==> config.mk <==
export PLATFORM = ihp-sg13g2
export DESIGN_NAME = hsem_task_disp
export DESIGN_NICKNAME = d
export VERILOG_FILES = /design/src/rtl/hsem_task_disp_pkg.sv /design/src/rtl/hsem_task_disp_rr_pick.sv /design/src/rtl/hsem_task_disp.sv
export SDC_FILE = /design/constraint.sdc
export NUM_CORES = 1
export LEC_CHECK = 0
export BUFFER_PORTS_ARGS = -buffer_cell sg13g2_buf_2
export CORE_ASPECT_RATIO = 1.25
export CORE_MARGIN = 20
export CORE_UTILIZATION = 43
export DETAILED_ROUTE_END_ITERATION = 16
export GPL_ROUTABILITY_DRIVEN = 0
export HOLD_SLACK_MARGIN = 0.12
export PLACE_DENSITY = 0.69
export SYNTH_ARGS = -nofsm -noshare
export SYNTH_HDL_FRONTEND = slang
export SYNTH_SLANG_ARGS = --single-unit
export TNS_END_PERCENT = 30
==> constraint.sdc <==
create_clock -name hclk -period 6.6 [get_ports hclk]
set_input_delay 0.66 -clock hclk [delete_from_list [all_inputs] [get_ports hclk]]
set_output_delay 0.66 -clock hclk [all_outputs]
set_load 0.005 [all_outputs]
==> src/rtl/hsem_task_disp_pkg.sv <==
// Shared widths and FSM encoding for the task dispatcher.
// Imported by the dispatcher top and its round-robin picker.
package hsem_task_disp_pkg;

  localparam int TASK_SWITCH_WIDTH = 32;
  localparam int AHB_DATA_WIDTH    = 32;
  localparam int TASK_ID_WIDTH     = 5;

  typedef enum logic [1:0] {
    ST_IDLE  = 2'd0,
    ST_ISSUE = 2'd1,
    ST_RUN   = 2'd2
  } state_e;

endpackage

==> src/rtl/hsem_task_disp_rr_pick.sv <==
// Combinational round-robin picker: rotate, lowest set bit, un-rotate.
// Scanning starts at 'start' and wraps modulo W.
module hsem_rr_pick
  import hsem_task_disp_pkg::*;
#(
  parameter int W  = TASK_SWITCH_WIDTH,
  parameter int IW = TASK_ID_WIDTH
) (
  input  logic [W-1:0]  mask,
  input  logic [IW-1:0] start,
  output logic          found,
  output logic [IW-1:0] idx
);

  localparam logic [IW:0] WRAP = (IW+1)'(W);

  logic [W-1:0]  rot;
  logic [IW-1:0] off;
  logic [IW:0]   sum;

  always_comb begin
    rot   = W'({mask, mask} >> start);
    found = |rot;
    off   = '0;
    for (int i = W - 1; i >= 0; i--) begin
      if (rot[i]) off = IW'(i);
    end
    sum = {1'b0, off} + {1'b0, start};
    if (sum >= WRAP) sum = sum - WRAP;
    idx = sum[IW-1:0];
  end

endmodule

==> src/rtl/hsem_task_disp.sv <==
// Core-side task dispatcher: issues pending tasks round-robin over
// valid/ready, tracks done/error masks with clear-on-read and an irq.
module hsem_task_disp
  import hsem_task_disp_pkg::*;
#(
  parameter int TASK_WIDTH = TASK_SWITCH_WIDTH,
  parameter int ID_WIDTH   = TASK_ID_WIDTH,
  parameter int DATA_WIDTH = AHB_DATA_WIDTH
) (
  input  logic                  hclk,
  input  logic                  hreset,
  input  logic                  tsk_load,
  input  logic [TASK_WIDTH-1:0] tsk_stat,
  output logic                  task_valid,
  output logic [ID_WIDTH-1:0]   task_id,
  input  logic                  task_ready,
  input  logic                  task_done,
  input  logic                  task_err,
  input  logic                  rd_sel,
  input  logic                  rd_clr,
  output logic [DATA_WIDTH-1:0] ohrdata,
  output logic                  busy,
  output logic                  irq
);

  localparam logic [ID_WIDTH-1:0] LAST_ID = ID_WIDTH'(TASK_WIDTH - 1);

  state_e                state_q, state_d;
  logic [TASK_WIDTH-1:0] pending_q, pending_d;
  logic [TASK_WIDTH-1:0] done_q, done_d;
  logic [TASK_WIDTH-1:0] err_q, err_d;
  logic [ID_WIDTH-1:0]   last_id_q, last_id_d;
  logic [ID_WIDTH-1:0]   task_id_q, task_id_d;
  logic                  irq_q, irq_d;

  logic [ID_WIDTH-1:0]   scan_start;
  logic                  pick_found;
  logic [ID_WIDTH-1:0]   pick_idx;
  logic                  done_set;

  assign scan_start = (last_id_q == LAST_ID) ? '0 : last_id_q + 1'b1;

  hsem_rr_pick #(
    .W  (TASK_WIDTH),
    .IW (ID_WIDTH)
  ) u_pick (
    .mask  (pending_q),
    .start (scan_start),
    .found (pick_found),
    .idx   (pick_idx)
  );

  always_comb begin
    state_d   = state_q;
    pending_d = pending_q;
    done_d    = done_q;
    err_d     = err_q;
    last_id_d = last_id_q;
    task_id_d = task_id_q;
    done_set  = 1'b0;
    irq_d     = |done_q;

    unique case (state_q)
      ST_IDLE: begin
        if (pick_found) begin
          task_id_d           = pick_idx;
          last_id_d           = pick_idx;
          pending_d[pick_idx] = 1'b0;
          state_d             = ST_ISSUE;
        end
      end
      ST_ISSUE: begin
        if (task_ready) state_d = ST_RUN;
      end
      ST_RUN: begin
        if (task_done) begin
          done_set = 1'b1;
          state_d  = ST_IDLE;
        end
      end
      default: state_d = ST_IDLE;
    endcase

    // A new load overrides the pick: set re-queues, zero aborts all
    if (tsk_load) begin
      if (tsk_stat != '0) pending_d = pending_d | tsk_stat;
      else                pending_d = '0;
    end

    if (rd_clr) begin
      done_d = '0;
      err_d  = '0;
    end
    if (done_set) begin
      done_d[task_id_q] = 1'b1;
      if (task_err) err_d[task_id_q] = 1'b1;
    end
  end

  always_ff @(posedge hclk) begin
    if (hreset) begin
      state_q   <= ST_IDLE;
      pending_q <= '0;
      done_q    <= '0;
      err_q     <= '0;
      last_id_q <= LAST_ID;
      task_id_q <= '0;
      irq_q     <= 1'b0;
    end else begin
      state_q   <= state_d;
      pending_q <= pending_d;
      done_q    <= done_d;
      err_q     <= err_d;
      last_id_q <= last_id_d;
      task_id_q <= task_id_d;
      irq_q     <= irq_d;
    end
  end

  always_comb begin
    ohrdata                   = '0;
    ohrdata[TASK_WIDTH-1:0]   = rd_sel ? err_q : done_q;
  end

  assign task_valid = (state_q == ST_ISSUE);
  assign task_id    = task_id_q;
  assign busy       = (state_q != ST_IDLE) || (pending_q != '0);
  assign irq        = irq_q;

endmodule

==> ihp-sg13g2_excerpts/config.mk <==
# Some lines of ihp-sg13g2/config.mk
# The design's config.mk overrides what is set with ?=.
export DONT_USE_CELLS += \
sg13g2_lgcp_1 \
sg13g2_sighold \
sg13g2_slgcp_1 \
sg13g2_dfrbp_2
export CORE_MARGIN ?= 17.5
export PLACE_DENSITY ?= 0.65
export MIN_ROUTING_LAYER    ?= Metal2
export MAX_ROUTING_LAYER    ?= Metal5
==> ihp-sg13g2_excerpts/tech.lef <==
# Some lines of ihp-sg13g2/lef/sg13g2_tech.lef
LAYER Metal2
  TYPE ROUTING ;
  DIRECTION VERTICAL ;
  PITCH 0.48 ;
  WIDTH 0.20 ;
END Metal2
LAYER Metal3
  TYPE ROUTING ;
  DIRECTION HORIZONTAL ;
  PITCH 0.42 ;
  WIDTH 0.20 ;
END Metal3
LAYER Metal4
  TYPE ROUTING ;
  DIRECTION VERTICAL ;
  PITCH 0.48 ;
  WIDTH 0.20 ;
END Metal4
LAYER Metal5
  TYPE ROUTING ;
  DIRECTION HORIZONTAL ;
  PITCH 0.42 ;
  WIDTH 0.20 ;
END Metal5
# Some lines of ihp-sg13g2/lef/sg13g2_stdcell.lef
SITE CoreSite
  CLASS CORE ;
  SIZE 0.48 BY 3.78 ;
END CoreSite
==> ihp-sg13g2_excerpts/setRC.tcl <==
# Some lines of ihp-sg13g2/setRC.tcl
# kohm/um and pF/um, for estimates until the routed wires are extracted.
set_layer_rc -layer Metal2 -resistance 2.53519E-03 -capacitance 1.69121E-04
set_layer_rc -layer Metal3 -resistance 1.54329E-03 -capacitance 1.82832E-04
set_layer_rc -layer Metal4 -resistance 6.31424E-04 -capacitance 1.66454E-04
set_layer_rc -layer Metal5 -resistance 6.84051E-04 -capacitance 8.57431E-05
set_wire_rc -signal -resistance 2.07259E-03 -capacitance 1.73072E-04
set_wire_rc -clock -resistance 2.48603E-03 -capacitance 1.44812E-04
==> ihp-sg13g2_excerpts/cells.lib <==
/* Excerpt of the cell library that the flow read, with its values unchanged. It holds, for a
   selection of cell families, the type with the most instances after synthesis (run 1). Some cells
   of the worst setup path after layout (run 1) are included. Delay tables are given for some arcs
   of that path, cut to the rows and columns near its slews and loads. Of an arc's conditions, only
   those that set its delay on the path are kept. Everything else is left out. */
/* ihp-sg13g2/lib/sg13g2_stdcell_typ_1p20V_25C.lib */
library (sg13g2_stdcell_typ_1p20V_25C) {
  delay_model : table_lookup;
  capacitive_load_unit (1,pf);
  leakage_power_unit : "1pW";
  time_unit : "1ns";
  voltage_unit : "1V";
  input_threshold_pct_fall : 50;
  input_threshold_pct_rise : 50;
  nom_temperature : 25;
  nom_voltage : 1.2;
  output_threshold_pct_fall : 50;
  output_threshold_pct_rise : 50;
  slew_lower_threshold_pct_fall : 20;
  slew_lower_threshold_pct_rise : 20;
  slew_upper_threshold_pct_fall : 80;
  slew_upper_threshold_pct_rise : 80;
  operating_conditions (sg13g2_stdcell_typ_1p20V_25C) {
    process : 1;
    temperature : 25;
    voltage : 1.2;
  }
  lu_table_template (TIMING_DELAY_7x7ds1) {
    variable_1 : input_net_transition;
    variable_2 : total_output_net_capacitance;
  }
  cell (sg13g2_a21oi_1) {
    area : 9.072;
    pin (Y) {
      direction : "output";
      function : "!((A1*A2)+B1)";
      max_capacitance : 0.3;
      timing () {
        related_pin : "A2";
        timing_sense : negative_unate;
        timing_type : combinational;
        cell_fall (TIMING_DELAY_7x7ds1) {
          index_1 ("0.0966, 0.174, 0.3294");
          index_2 ("0.001, 0.0234");
          values ( \
            "0.0725252, 0.175583", \
            "0.0914559, 0.207923", \
            "0.117786, 0.261257" \
          );
        }
      }
    }
    pin (A1) {
      direction : "input";
      capacitance : 0.00301392;
    }
    pin (A2) {
      direction : "input";
      capacitance : 0.00304949;
    }
    pin (B1) {
      direction : "input";
      capacitance : 0.00287829;
    }
  }
  cell (sg13g2_dfrbpq_1) {
    area : 48.9888;
    cell_leakage_power : 510.516;
    pin (Q) {
      direction : "output";
      function : "IQ";
      max_capacitance : 0.3;
      timing () {
        related_pin : "CLK";
        timing_sense : non_unate;
        timing_type : rising_edge;
        cell_rise (TIMING_DELAY_7x7ds1) {
          index_1 ("0.0186, 0.0966");
          index_2 ("0.0234, 0.039");
          values ( \
            "0.221556, 0.264872", \
            "0.259702, 0.303134" \
          );
        }
      }
    }
    pin (CLK) {
      direction : "input";
      capacitance : 0.00276968;
    }
    pin (D) {
      direction : "input";
      capacitance : 0.00141962;
    }
    pin (RESET_B) {
      direction : "input";
      capacitance : 0.00508666;
    }
    ff (IQ,IQN) {
      clear : "RESET_B'";
      clocked_on : "CLK";
      next_state : "D";
    }
  }
  cell (sg13g2_mux4_1) {
    area : 38.1024;
    cell_leakage_power : 464.975;
    pin (X) {
      direction : "output";
      function : "(A0*(!S0*!S1))+(A1*(S0*!S1))+(A2*(!S0*S1))+(A3*(S0*S1))";
      max_capacitance : 0.3;
      timing () {
        related_pin : "S0";
        timing_sense : negative_unate;
        timing_type : combinational;
        when : "(A2 * !A3 * S1)";
        cell_fall (TIMING_DELAY_7x7ds1) {
          index_1 ("0.3294, 0.6408, 1.263");
          index_2 ("0.0234, 0.039, 0.0648");
          values ( \
            "0.377372, 0.417106, 0.477745", \
            "0.433161, 0.472763, 0.533236", \
            "0.514317, 0.554269, 0.61458" \
          );
        }
      }
    }
    pin (A0) {
      direction : "input";
      capacitance : 0.0027824;
    }
    pin (A1) {
      direction : "input";
      capacitance : 0.00275974;
    }
    pin (A2) {
      direction : "input";
      capacitance : 0.00278105;
    }
    pin (A3) {
      direction : "input";
      capacitance : 0.00284281;
    }
    pin (S0) {
      direction : "input";
      capacitance : 0.00824878;
    }
    pin (S1) {
      direction : "input";
      capacitance : 0.00501805;
    }
  }
  cell (sg13g2_nand2b_1) {
    area : 9.072;
    pin (Y) {
      direction : "output";
      function : "!(!A_N*B)";
      max_capacitance : 0.3;
      timing () {
        related_pin : "B";
        timing_sense : negative_unate;
        timing_type : combinational;
        cell_fall (TIMING_DELAY_7x7ds1) {
          index_1 ("0.0186, 0.0966, 0.174");
          index_2 ("0.001, 0.0234");
          values ( \
            "0.0378554, 0.132506", \
            "0.0611691, 0.167966", \
            "0.0754259, 0.198831" \
          );
        }
      }
    }
    pin (A_N) {
      direction : "input";
      capacitance : 0.00224218;
    }
    pin (B) {
      direction : "input";
      capacitance : 0.00302537;
    }
  }
  cell (sg13g2_nor2_1) {
    area : 7.2576;
    cell_leakage_power : 82.9235;
    pin (Y) {
      direction : "output";
      function : "!(A+B)";
      max_capacitance : 0.3;
    }
    pin (A) {
      direction : "input";
      capacitance : 0.00304068;
    }
    pin (B) {
      direction : "input";
      capacitance : 0.00291906;
    }
  }
  cell (sg13g2_nor4_1) {
    area : 10.8864;
    pin (Y) {
      direction : "output";
      function : "!(A+B+C+D)";
      max_capacitance : 0.3;
      timing () {
        related_pin : "D";
        timing_sense : negative_unate;
        timing_type : combinational;
        cell_rise (TIMING_DELAY_7x7ds1) {
          index_1 ("0.0186, 0.0966, 0.174");
          index_2 ("0.001, 0.0234");
          values ( \
            "0.0712824, 0.340684", \
            "0.0957404, 0.36616", \
            "0.114737, 0.393262" \
          );
        }
      }
    }
    pin (A) {
      direction : "input";
      capacitance : 0.00298675;
    }
    pin (B) {
      direction : "input";
      capacitance : 0.003003;
    }
    pin (C) {
      direction : "input";
      capacitance : 0.00297233;
    }
    pin (D) {
      direction : "input";
      capacitance : 0.00283259;
    }
  }
  cell (sg13g2_o21ai_1) {
    area : 9.072;
    pin (Y) {
      direction : "output";
      function : "!((A1+A2)*B1)";
      max_capacitance : 0.3;
      timing () {
        related_pin : "A2";
        timing_sense : negative_unate;
        timing_type : combinational;
        cell_rise (TIMING_DELAY_7x7ds1) {
          index_1 ("0.0966, 0.174, 0.3294");
          index_2 ("0.001, 0.0234");
          values ( \
            "0.0878974, 0.251992", \
            "0.108542, 0.286795", \
            "0.138326, 0.351492" \
          );
        }
      }
    }
    pin (A1) {
      direction : "input";
      capacitance : 0.00337155;
    }
    pin (A2) {
      direction : "input";
      capacitance : 0.0033406;
    }
    pin (B1) {
      direction : "input";
      capacitance : 0.00320963;
    }
  }
}
## The excerpt's cells in the synthesized netlist (run 1)

Cells by type:

| cell | number | area (µm²) |
|---|---|---|
| nor2_1 | 119 | 863.7 |
| dfrbpq_1 | 109 | 5339.8 |
| mux4_1 | 83 | 3162.5 |
| a21oi_1 | 53 | 480.8 |
| o21ai_1 | 42 | 381.0 |
| nor4_1 | 34 | 370.1 |
| nand2b_1 | 10 | 90.7 |
| types not in the excerpt (29) | 612 | 6835.8 |
| all cells | 1062 | 17524.4 |

## Worst setup path after layout (run 1), arc by arc

Extracted parasitics: loads include the wires, and delays are computed at the effective capacitance, not at the whole load.

- Path type: flip-flop to flip-flop
- Launch clock arrival: 0.2967 ns

Arc by arc:

| cell | timing arc | edges | input wire delay (ns) | input slew (ns) | load capacitance (pF) | cell delay (ns) | output arrival (ns) |
|---|---|---|---|---|---|---|---|
| dfrbpq_1 | CLK -> Q | rise -> rise | 0.0000 | 0.0306 | 0.0241 | 0.2292 | 0.5258 |
| buf_1 | A -> X | rise -> rise | 0.0003 | 0.1037 | 0.0372 | 0.1894 | 0.7156 |
| nand2_1 | B -> Y | rise -> fall | 0.0003 | 0.1570 | 0.0200 | 0.1712 | 0.8871 |
| xnor2_1 | B -> Y | fall -> rise | 0.0001 | 0.1471 | 0.0382 | 0.3248 | 1.2120 |
| buf_1 | A -> X | rise -> rise | 0.0008 | 0.3370 | 0.0613 | 0.3084 | 1.5211 |
| buf_1 | A -> X | rise -> rise | 0.0004 | 0.2543 | 0.0594 | 0.2872 | 1.8088 |
| buf_1 | A -> X | rise -> rise | 0.0003 | 0.2464 | 0.0809 | 0.3445 | 2.1536 |
| mux4_1 | S0 -> X | rise -> fall | 0.0007 | 0.3325 | 0.0272 | 0.3873 | 2.5415 |
| nor3_1 | B -> Y | fall -> rise | 0.0009 | 0.1133 | 0.0055 | 0.1409 | 2.6833 |
| or2_1 | A -> X | rise -> rise | 0.0000 | 0.1132 | 0.0177 | 0.1483 | 2.8316 |
| nand2b_1 | B -> Y | rise -> fall | 0.0003 | 0.0808 | 0.0229 | 0.1584 | 2.9903 |
| nor4_2 | C -> Y | fall -> rise | 0.0002 | 0.1438 | 0.0141 | 0.2057 | 3.1962 |
| xnor2_1 | B -> Y | rise -> rise | 0.0002 | 0.1811 | 0.0362 | 0.3278 | 3.5242 |
| buf_1 | A -> X | rise -> rise | 0.0007 | 0.3261 | 0.0279 | 0.2146 | 3.7395 |
| buf_1 | A -> X | rise -> rise | 0.0002 | 0.1214 | 0.0316 | 0.1788 | 3.9185 |
| buf_1 | A -> X | rise -> rise | 0.0003 | 0.1347 | 0.0338 | 0.1886 | 4.1074 |
| nand2_1 | B -> Y | rise -> fall | 0.0000 | 0.1434 | 0.0047 | 0.0872 | 4.1946 |
| mux2_1 | A1 -> X | fall -> fall | 0.0000 | 0.0589 | 0.0085 | 0.1386 | 4.3333 |
| nor4_1 | D -> Y | fall -> rise | 0.0001 | 0.0499 | 0.0036 | 0.1124 | 4.4458 |
| a221oi_1 | C1 -> Y | rise -> fall | 0.0000 | 0.1643 | 0.0339 | 0.1818 | 4.6276 |
| o21ai_1 | A2 -> Y | fall -> rise | 0.0019 | 0.2398 | 0.0047 | 0.1534 | 4.7829 |
| a21oi_1 | A2 -> Y | rise -> fall | 0.0000 | 0.1140 | 0.0033 | 0.0875 | 4.8704 |

- Arrival: 4.8704 ns
- Data required time: 6.7789 ns
- Path slack: 1.9085 ns

==> flow_summary_export.csv, run 1 <==
group,metric,value,unit
run_status,status,"finished with violations",
clock_tree,cts_buffers,17,
clock_tree,hold_buffers,0,
die,io_pins,80,
yosys,synthFlopType,"dfrbpq_1",
clock_tree,clk_latency,300,ps
die,die_width,220.6,um
routing,wl_metal2,20640,um
clock_tree,post_cts.repair.setup_buffers,0,
worst_setup_path,path_cells,"buf_1, nand2_1, xnor2_1, buf_1, buf_1, buf_1, mux4_1, nor3_1, or2_1, nand2b_1, nor4_2, xnor2_1, buf_1, buf_1, buf_1, nand2_1, mux2_1, nor4_1, a221oi_1, o21ai_1, a21oi_1",
yosys,synth.most_common_cell,"nor2_1",
timing,rsz0062_at_grt,"false",
yosys,yosysUniqueCellTypes,36,
timing,max_clock_freq,0.2132,GHz
yosys,yosysTopAreaCell,"dfrbpq_1",
timing,worst_pin_slew,609.0,ps
routing,routed_wl,39850,um
layout,fin_cells,1239,
worst_setup_path,crit_path_end_kind,"register",
routing,metal4_length,2460,um
run_status,violations,"max-fanout violations",
timing,timing.final.crit_share,71.08,%
routing,route.detailed.drc,0,
die,die_area,0.05861,mm^2
worst_setup_path,startpoint_type,"register",
timing,worst_slack,1908,ps
routing,vias,8991,
timing,setup_violations,0,
yosys,yosysSeqAreaShare,30.47,%
placement,hpwl,31360,um
worst_setup_path,arrival,4870,ps
global_route,grt_overflow,0,
routing,drtPass1Iterations,5,
worst_setup_path,cp_num_buf_inv,7,
yosys,synth.area.top_cells,"dfrbpq_1, mux4_1, mux2_1, nor2_1, a22oi_1",
die,floorplan.initialDensity,43.66,%
global_route,antenna_found_initial,0,
timing,whs,328.2,ps
worst_setup_path,cpMaxStageDelayCell,"mux4_1",
yosys,syn_inst,1062,
routing,ant_nets,0,
routing,drtIter0Drc,793,
worst_setup_path,crit_required,6780,ps
clock_tree,cts_tree,"built",
layout,syn2layout_area_growth,8.841,%
routing,wire_per_inst,32.16,um
global_route,grt_pass1_vias,8581,
die,tap_cells,0,
global_route,grt_pass1_wl,60570,um
die,core,0.04014,mm^2
layout,layout.nets,1278,
clock_tree,clk_path_buf_depth,2,
worst_setup_path,crit_top_cell,"buf_1",
routing,vias_per_cell,7.257,
run,max_cap_viol_count,0,
layout,drive_gt1_share,8.555,%
timing,skew,6.940,ps
yosys,synth_seq_cells,109,
yosys,synth_common_cells,"nor2_1, dfrbpq_1, mux2_1, mux4_1, a22oi_1",
placement,dp.cells,1219,
yosys,ys_warn_count,1,
timing,drv_fanout,1,
die,rows,59,
layout,n_antenna_cell,0,
layout,fill_cells,2353,
die,dieHeight,265.7,um
placement,portBuffers,79,
global_route,grt_max_degree,17,
routing,wl_metal3,16660,um
timing,drv_slew,0,
clock_tree,root_buffer,"buf_8",
placement,place_ws,2021,ps
min_path,hp-class,"reg2reg",
worst_setup_path,critical_path_class,"reg2reg",
clock_tree,clk_pin_slew_worst_paths,30,ps
timing,timing.final.crit_period,4692,ps
timing,fin_tns_setup,0,ps
clock_tree,clock_sinks,109,
worst_setup_path,crit_family,"buffers and inverters",
yosys,synth_top_area_share,30.47,%
worst_setup_path,critPathMaxFanout,8,
worst_setup_path,cp_slowest_stage_delay,390,ps
yosys,synth.cell_area,0.01753,mm^2
timing,relSlewSlack,75.71,%
timing,hold_viol,0,
global_route,gr-usage-all-layers,8.920,%
yosys,synth.avg_cell_area,16.50,um^2
clock_tree,htreeDepth,4,
clock_tree,cts_resized,0,
through the flow:
step	util, %	area (um^2)
after floorplan	-	18310
after global placement	45.61	18310
after detailed placement	45.61	18310
after CTS	47.52	19080
after global routing	47.52	19080
final	47.52	19080
area by class of cell:
cell class / instances / area (um^2) / share of cell area [%]
clock inverters: 3 / 16.33 / 0.08560
multi-input cells: 779 / 10510 / 55.08
clock buffers: 17 / 749.3 / 3.928
tie cells: 109 / 791.1 / 4.147
flip-flops and latches: 109 / 5340 / 27.99
inverters: 45 / 244.9 / 1.284
repair buffers: 177 / 1428 / 7.485
worst min-delay path, cell delays in order (launching register included):
cell      delay [ps]
dfrbpq_1         180
a22oi_1           80
nor2_1            40
layout by cell type (no fill, tap or decap), drive strengths merged, types with 12 or more instances in the layout:
cell	count
buf	194
nor2	121
dfrbpq	109
tiehi	109
mux2	83
mux4	83
a22oi	72
nand2	60
nor3	59
a21oi	55
inv	48
o21ai	42
nor4	37
or2	23
and2	23
nor2b	16
nand4	15
xnor2	15
nand3	15
a221oi	12
per-layer routing:
layer / share of wire (%) / track usage, % / vias up
Metal1: - / - / 4306
Metal2: 52 / 23.98 / 4264
Metal5: 0.22 / 0 / -
Metal3: 42 / 12.82 / 409
Metal4: 6.2 / 0.1901 / 12
state kept, by name, summed over array words and instances (netlist names):
name,count
last_id_q,5
done_q,32
irq,1
err_q,32
task_id,5
pending_q,32
state_q,2
cell families (layout without fill, tap and decap cells):
family	after synthesis	in the layout	share of synthesized area [%]
muxes	166	166	26.64
DFF	109	109	30.47
other	1	109	0.04141
xor gates and xnor gates	18	18	1.491
buffers and inverters	173	242	9.546
and+or+nand+nor	405	405	20.62
AOI/OAI and AO/OA	190	190	11.19
path summary, 6_finish.rpt:
kind	depth (start not counted)	from	end	slack (ps)
setup / recovery	21	last_id_q[1]$_SDFFE_PP1P_	pending_q[8]$_SDFF_PP0_	1910
hold / removal	2	err_q[12]$_SDFF_PP0_	err_q[12]$_SDFF_PP0_	330
setup reg to reg	21	last_id_q[1]$_SDFFE_PP1P_	pending_q[8]$_SDFF_PP0_	1910
hold reg to reg	2	err_q[12]$_SDFF_PP0_	err_q[12]$_SDFF_PP0_	330
Power of run 1 is not shown: default switching activity piles up to over one toggle a cycle in this logic, so the estimate is an artifact.
==> inputs of run 2 (changes only) <==
--- a/config.mk
+++ b/config.mk
@@ -12,7 +12,7 @@
 export DETAILED_ROUTE_END_ITERATION = 16
 export GPL_ROUTABILITY_DRIVEN = 0
 export HOLD_SLACK_MARGIN = 0.12
-export PLACE_DENSITY = 0.69
+export PLACE_DENSITY = 0.72
 export SYNTH_ARGS = -nofsm -noshare
 export SYNTH_HDL_FRONTEND = slang
 export SYNTH_SLANG_ARGS = --single-unit
==> constraint.sdc (replaced) <==
create_clock -name hclk -period 4.06 [get_ports hclk]
set_input_delay 0.406 -clock hclk [delete_from_list [all_inputs] [get_ports hclk]]
set_output_delay 0.406 -clock hclk [all_outputs]
set_load 0.005 [all_outputs]
==> run 2 against run 1 <==
Compared with the run above: highest routed layer unchanged; sequential cell count did not move; the flow still finishes with violations (max-fanout violations); final area rose by 2.5%; non-clock buffer count rose by 36; global-route usage rose by 0.37 points; critical path type unchanged; fmax rose by 24%; core utilization rose by 1.2 points.
==> flow_summary_export.csv, run 2 (synthesis results as in run 1) <==
group,metric,value,unit
run_status,status,"finished with violations",
run_status,violations,"max-fanout violations",
timing,drv_slew,0,
routing,route.detailed.drc,0,
timing,max_clock_freq,0.2639,GHz
clock_tree,htreeDepth,4,
layout,syn2layout_area_growth,11.55,%
layout,n_antenna_cell,0,
layout,final_common_cell,"nor2_1",
clock_tree,clk_path_buf_depth,2,
routing,routed_wl,41320,um
die,rows,59,
min_path,worstHoldPathCells,2,
timing,timing.final.crit_period,3789,ps
routing,drtIter0Drc,859,
worst_setup_path,crit_required,4230,ps
worst_setup_path,startpoint_type,"register",
layout,final_cell_mix,"nor2_1, dfrbpq_1, tiehi",
die,die_width,220.6,um
timing,hold_viol,0,
worst_setup_path,arrival,3960,ps
clock_tree,root_buffer,"buf_8",
worst_setup_path,rrSetupSlack,270,ps
timing,rsz0062_at_grt,"false",
worst_setup_path,critPathMaxFanout,8,
timing,timing.final.crit_share,93.32,%
worst_setup_path,rr_endpoint,"pending_q[7]$_SDFF_PP0_",
routing,ant_nets,0,
min_path,holdPathEnd,"err_q[3]$_SDFF_PP0_",
layout,layout.nets,1314,
global_route,grt_pass1_wl,62660,um
timing,fin_tns_setup,0,ps
global_route,antenna_found_initial,0,
die,die_area,0.05861,mm^2
die,io_pins,80,
die,floorplan.initialDensity,43.66,%
global_route,grt_pass1_vias,8711,
global_route,grt_overflow,0,
clock_tree,clk_latency,300,ps
routing,wire_per_inst,32.41,um
worst_setup_path,crit_path_end_kind,"register",
clock_tree,clk_pin_slew_worst_paths,30,ps
timing,setup_violations,0,
clock_tree,cts_tree,"built",
min_path,hp-class,"in2reg",
worst_setup_path,rr_startpoint,"last_id_q[0]$_SDFFE_PP1P_",
placement,hpwl,32150,um
min_path,min_from,"hreset",
timing,worst_pin_slew,571.8,ps
worst_setup_path,r2r_cells,17,
timing,whs,266.8,ps
placement,portBuffers,79,
routing,vias,9236,
clock_tree,clock_sinks,109,
clock_tree,cts_buffers,17,
routing,vias_per_cell,7.244,
run,max_cap_viol_count,0,
worst_setup_path,critical_path_class,"reg2reg",
routing,drtPass1Iterations,5,
clock_tree,hold_buffers,0,
layout,drive_gt1_share,10.43,%
layout,reg_top3,"done_q (32), err_q (32), pending_q (32)",
die,dieHeight,265.7,um
die,core,0.04014,mm^2
die,tap_cells,0,
timing,skew,6.787,ps
global_route,grt_max_degree,17,
timing,drv_fanout,1,
global_route,gr-usage-all-layers,9.288,%
timing,relSlewSlack,77.20,%
-- run 2: final cells by class --
cell class	instances	area, um^2
clock inverters	3	16.33
fillers	2329	20590
multi-input cells	779	10510
clock buffers	17	749.3
repair buffers	213	1903
inverters	45	244.9
flip-flops and latches	109	5340
tie cells	109	791.1
-- run 2: through the flow --
step | area [um^2] | utilization (%) | setup slack [ps] | std cells
CTS | 19390 | 48.31 | 138.4 | 1257
global placement | 18630 | 46.40 | 260.9 | 1237
global route | 19550 | 48.71 | 47.96 | 1275
floorplan | 18310 | - | 1398 | 1170
finish | 19550 | 48.71 | 271.1 | 1275
detailed placement | 18630 | 46.40 | 162.0 | 1237
-- run 2: worst max-delay path by stage --
stage                                   start                 endpoint  slack [ps]
finish              last_id_q[0]$_SDFFE_PP1P_  pending_q[7]$_SDFF_PP0_         270
global route        last_id_q[0]$_SDFFE_PP1P_  pending_q[7]$_SDFF_PP0_          50
CTS                 last_id_q[1]$_SDFFE_PP1P_  pending_q[7]$_SDFF_PP0_         140
detailed placement  last_id_q[1]$_SDFFE_PP1P_  pending_q[7]$_SDFF_PP0_         160
global placement    last_id_q[1]$_SDFFE_PP1P_  pending_q[7]$_SDFF_PP0_         260
floorplan           last_id_q[2]$_SDFFE_PP1P_  pending_q[5]$_SDFF_PP0_        1400
-- run 2: layer usage --
layer,GRT usage (%),routed length [um],vias to the layer above
Metal3,12.95,16750,471
Metal5,0,26,-
Metal4,0.6616,3084,6
Metal2,25.03,21460,4370
Metal1,-,-,4389
-- run 2: timing repair --
item | 4_1_cts | 5_1_grt
gates resized for setup | 0 | 4
setup buffers | 0 | 18
setup endpoints to repair | 0 | 32
-- run 2: worst max-delay path, stage by stage (launching register included) --
cell and delay (ps):
dfrbpq_1 270, buf_2 170, buf_1 300, mux4_1 370
nor2_1 140, mux2_1 140, a22oi_1 190, nand4_1 150
a221oi_1 220, o21ai_1 140, a21oi_2 180, nand3b_1 140
and4_1 290, buf_1 220, mux2_1 210, nor4_2 280
o21ai_1 130, a21oi_1 100
Power of run 2 is left out for the same reason.
==> inputs of run 3 (changes only) <==
--- a/config.mk
+++ b/config.mk
@@ -9,6 +9,7 @@
 export CORE_ASPECT_RATIO = 1.25
 export CORE_MARGIN = 20
 export CORE_UTILIZATION = 43
+export CTS_BUF_LIST = sg13g2_buf_2 sg13g2_buf_4 sg13g2_buf_8
 export DETAILED_ROUTE_END_ITERATION = 16
 export GPL_ROUTABILITY_DRIVEN = 0
 export HOLD_SLACK_MARGIN = 0.12
==> run 3 against run 2 <==
Compared with the run above: the flow still finishes with violations (max-fanout violations); worst setup slack better by 65 ps; fmax grew 1.7%; sequential share of layout area grew 0.48 points; cell count hardly changed; register-to-register slack gained 70 ps; hold slack better by 59 ps; die area unchanged; via count down 1.8%; global-route usage down 0.16 points; routed wire length decreased by 2.2%; critical path depth unchanged; core utilization down 0.85 points; critical path type unchanged; critical endpoint unchanged.
==> flow_summary_export.csv, run 3 (synthesis results as in run 1) <==
group,metric,value,unit
die,tap_cells,0,
layout,n_antenna_cell,0,
worst_setup_path,crit_required,4170,ps
routing,wire_per_inst,31.67,um
global_route,grt_max_degree,17,
timing,timing.final.crit_share,91.72,%
min_path,hp-class,"reg2reg",
layout,fill_cells,2368,
die,die_width,220.6,um
die,floorplan.initialDensity,43.66,%
die,dieHeight,265.7,um
routing,vias,9067,
timing,skew,12.28,ps
timing,max_clock_freq,0.2685,GHz
timing,timing.final.crit_period,3724,ps
timing,rsz0062_at_grt,"false",
layout,syn2layout_area_growth,9.617,%
placement,hpwl,32150,um
worst_setup_path,critical_path_class,"reg2reg",
die,rows,59,
placement,portBuffers,79,
global_route,grt_overflow,0,
routing,vias_per_cell,7.106,
routing,drtPass1Iterations,4,
worst_setup_path,arrival,3840,ps
clock_tree,clock_sinks,109,
clock_tree,root_buffer,"buf_8",
timing,relSlewSlack,77.44,%
routing,ant_nets,0,
run,max_cap_viol_count,0,
clock_tree,htreeDepth,4,
layout,final_core_util,47.86,%
layout,final_cell_mix,"nor2_1, dfrbpq_1, tiehi",
timing,drv_slew,0,
layout,layout.nets,1315,
worst_setup_path,crit_path_end_kind,"register",
routing,routed_wl,40410,um
die,die_area,0.05861,mm^2
timing,setup_violations,0,
timing,fin_tns_setup,0,ps
clock_tree,clk_path_buf_depth,2,
die,core,0.04014,mm^2
layout,reg_top3,"done_q (32), err_q (32), pending_q (32)",
clock_tree,cts_tree,"built",
run_status,violations,"max-fanout violations",
die,io_pins,80,
timing,hold_viol,0,
timing,drv_fanout,1,
clock_tree,clk_latency,240,ps
timing,worst_pin_slew,565.5,ps
global_route,grt_pass1_vias,8680,
routing,route.detailed.drc,0,
worst_setup_path,startpoint_type,"register",
global_route,gr-usage-all-layers,9.123,%
clock_tree,clk_pin_slew_worst_paths,40,ps
global_route,grt_pass1_wl,61680,um
global_route,antenna_found_initial,0,
worst_setup_path,critPathMaxFanout,8,
layout,final_common_cell,"nor2_1",
clock_tree,cts_buffers,17,
run_status,status,"finished with violations",
routing,drtIter0Drc,840,
layout,drive_gt1_share,10.50,%
-- run 3: worst paths after layout --
kind / start / cells past startpoint / slack (ps) / endpoint
hold reg to reg: state_q[1]$_SDFFE_PP0P_ / 1 / 330 / state_q[0]$_SDFFE_PP0P_
setup / recovery: last_id_q[1]$_SDFFE_PP1P_ / 17 / 340 / pending_q[7]$_SDFF_PP0_
setup reg to reg: last_id_q[1]$_SDFFE_PP1P_ / 17 / 340 / pending_q[7]$_SDFF_PP0_
hold / removal: state_q[1]$_SDFFE_PP0P_ / 1 / 330 / state_q[0]$_SDFFE_PP0P_
-- run 3: repair_timing --
action / CTS / global route
gates resized for setup: 0 / 4
endpoints found under the setup margin: 0 / 32
endpoints found under the hold margin: 0 / 0
hold buffers: 0 / 0
setup buffers: 0 / 19
-- run 3: area by class of cell --
| type | count | area [um^2] | area share, % |
|---|---|---|---|
| clock buffer | 17 | 401.0 | 2.087 |
| clock inverter | 3 | 16.33 | 0.08499 |
| inverter | 45 | 244.9 | 1.275 |
| multi-input combinational | 779 | 10510 | 54.69 |
| sequential | 109 | 5340 | 27.79 |
| tie | 109 | 791.1 | 4.117 |
| timing repair buffer | 214 | 1912 | 9.954 |
-- run 3: per-layer routing --
layer | routed length (um) | up-vias | share of wire (%) | global-route usage, %
Metal1 | - | 4381 | - | -
Metal2 | 20760 | 4234 | 51 | 24.25
Metal3 | 16530 | 448 | 41 | 12.98
Metal4 | 3093 | 4 | 7.7 | 0.6388
Metal5 | 32 | - | 0.079 | 0
-- run 3: per-stage QoR --
stage	instance area [um^2]	hold WS, ps	worst slack, ps	instances
after floorplan	18310	305.9	1398	1170
after global placement	18630	313.2	260.9	1237
after detailed placement	18630	319.2	162.0	1237
after CTS	19050	311.3	130.5	1257
after global routing	19210	307.3	67.08	1276
final	19210	326.1	336.1	1276
-- run 3: worst max-delay path, cell delays in order (launching register included) --
cell      delay (ps)
dfrbpq_1         280
buf_2            180
buf_1            330
mux4_1           410
inv_1             60
mux2_1           120
mux4_1           200
nand4_1          120
a221oi_1         210
o21ai_1          140
a21oi_2          170
nand3b_1         140
and4_1           290
buf_1            230
mux2_1           210
nor4_2           270
o21ai_1          130
a21oi_1           90
Power of run 3 is left out for the same reason.
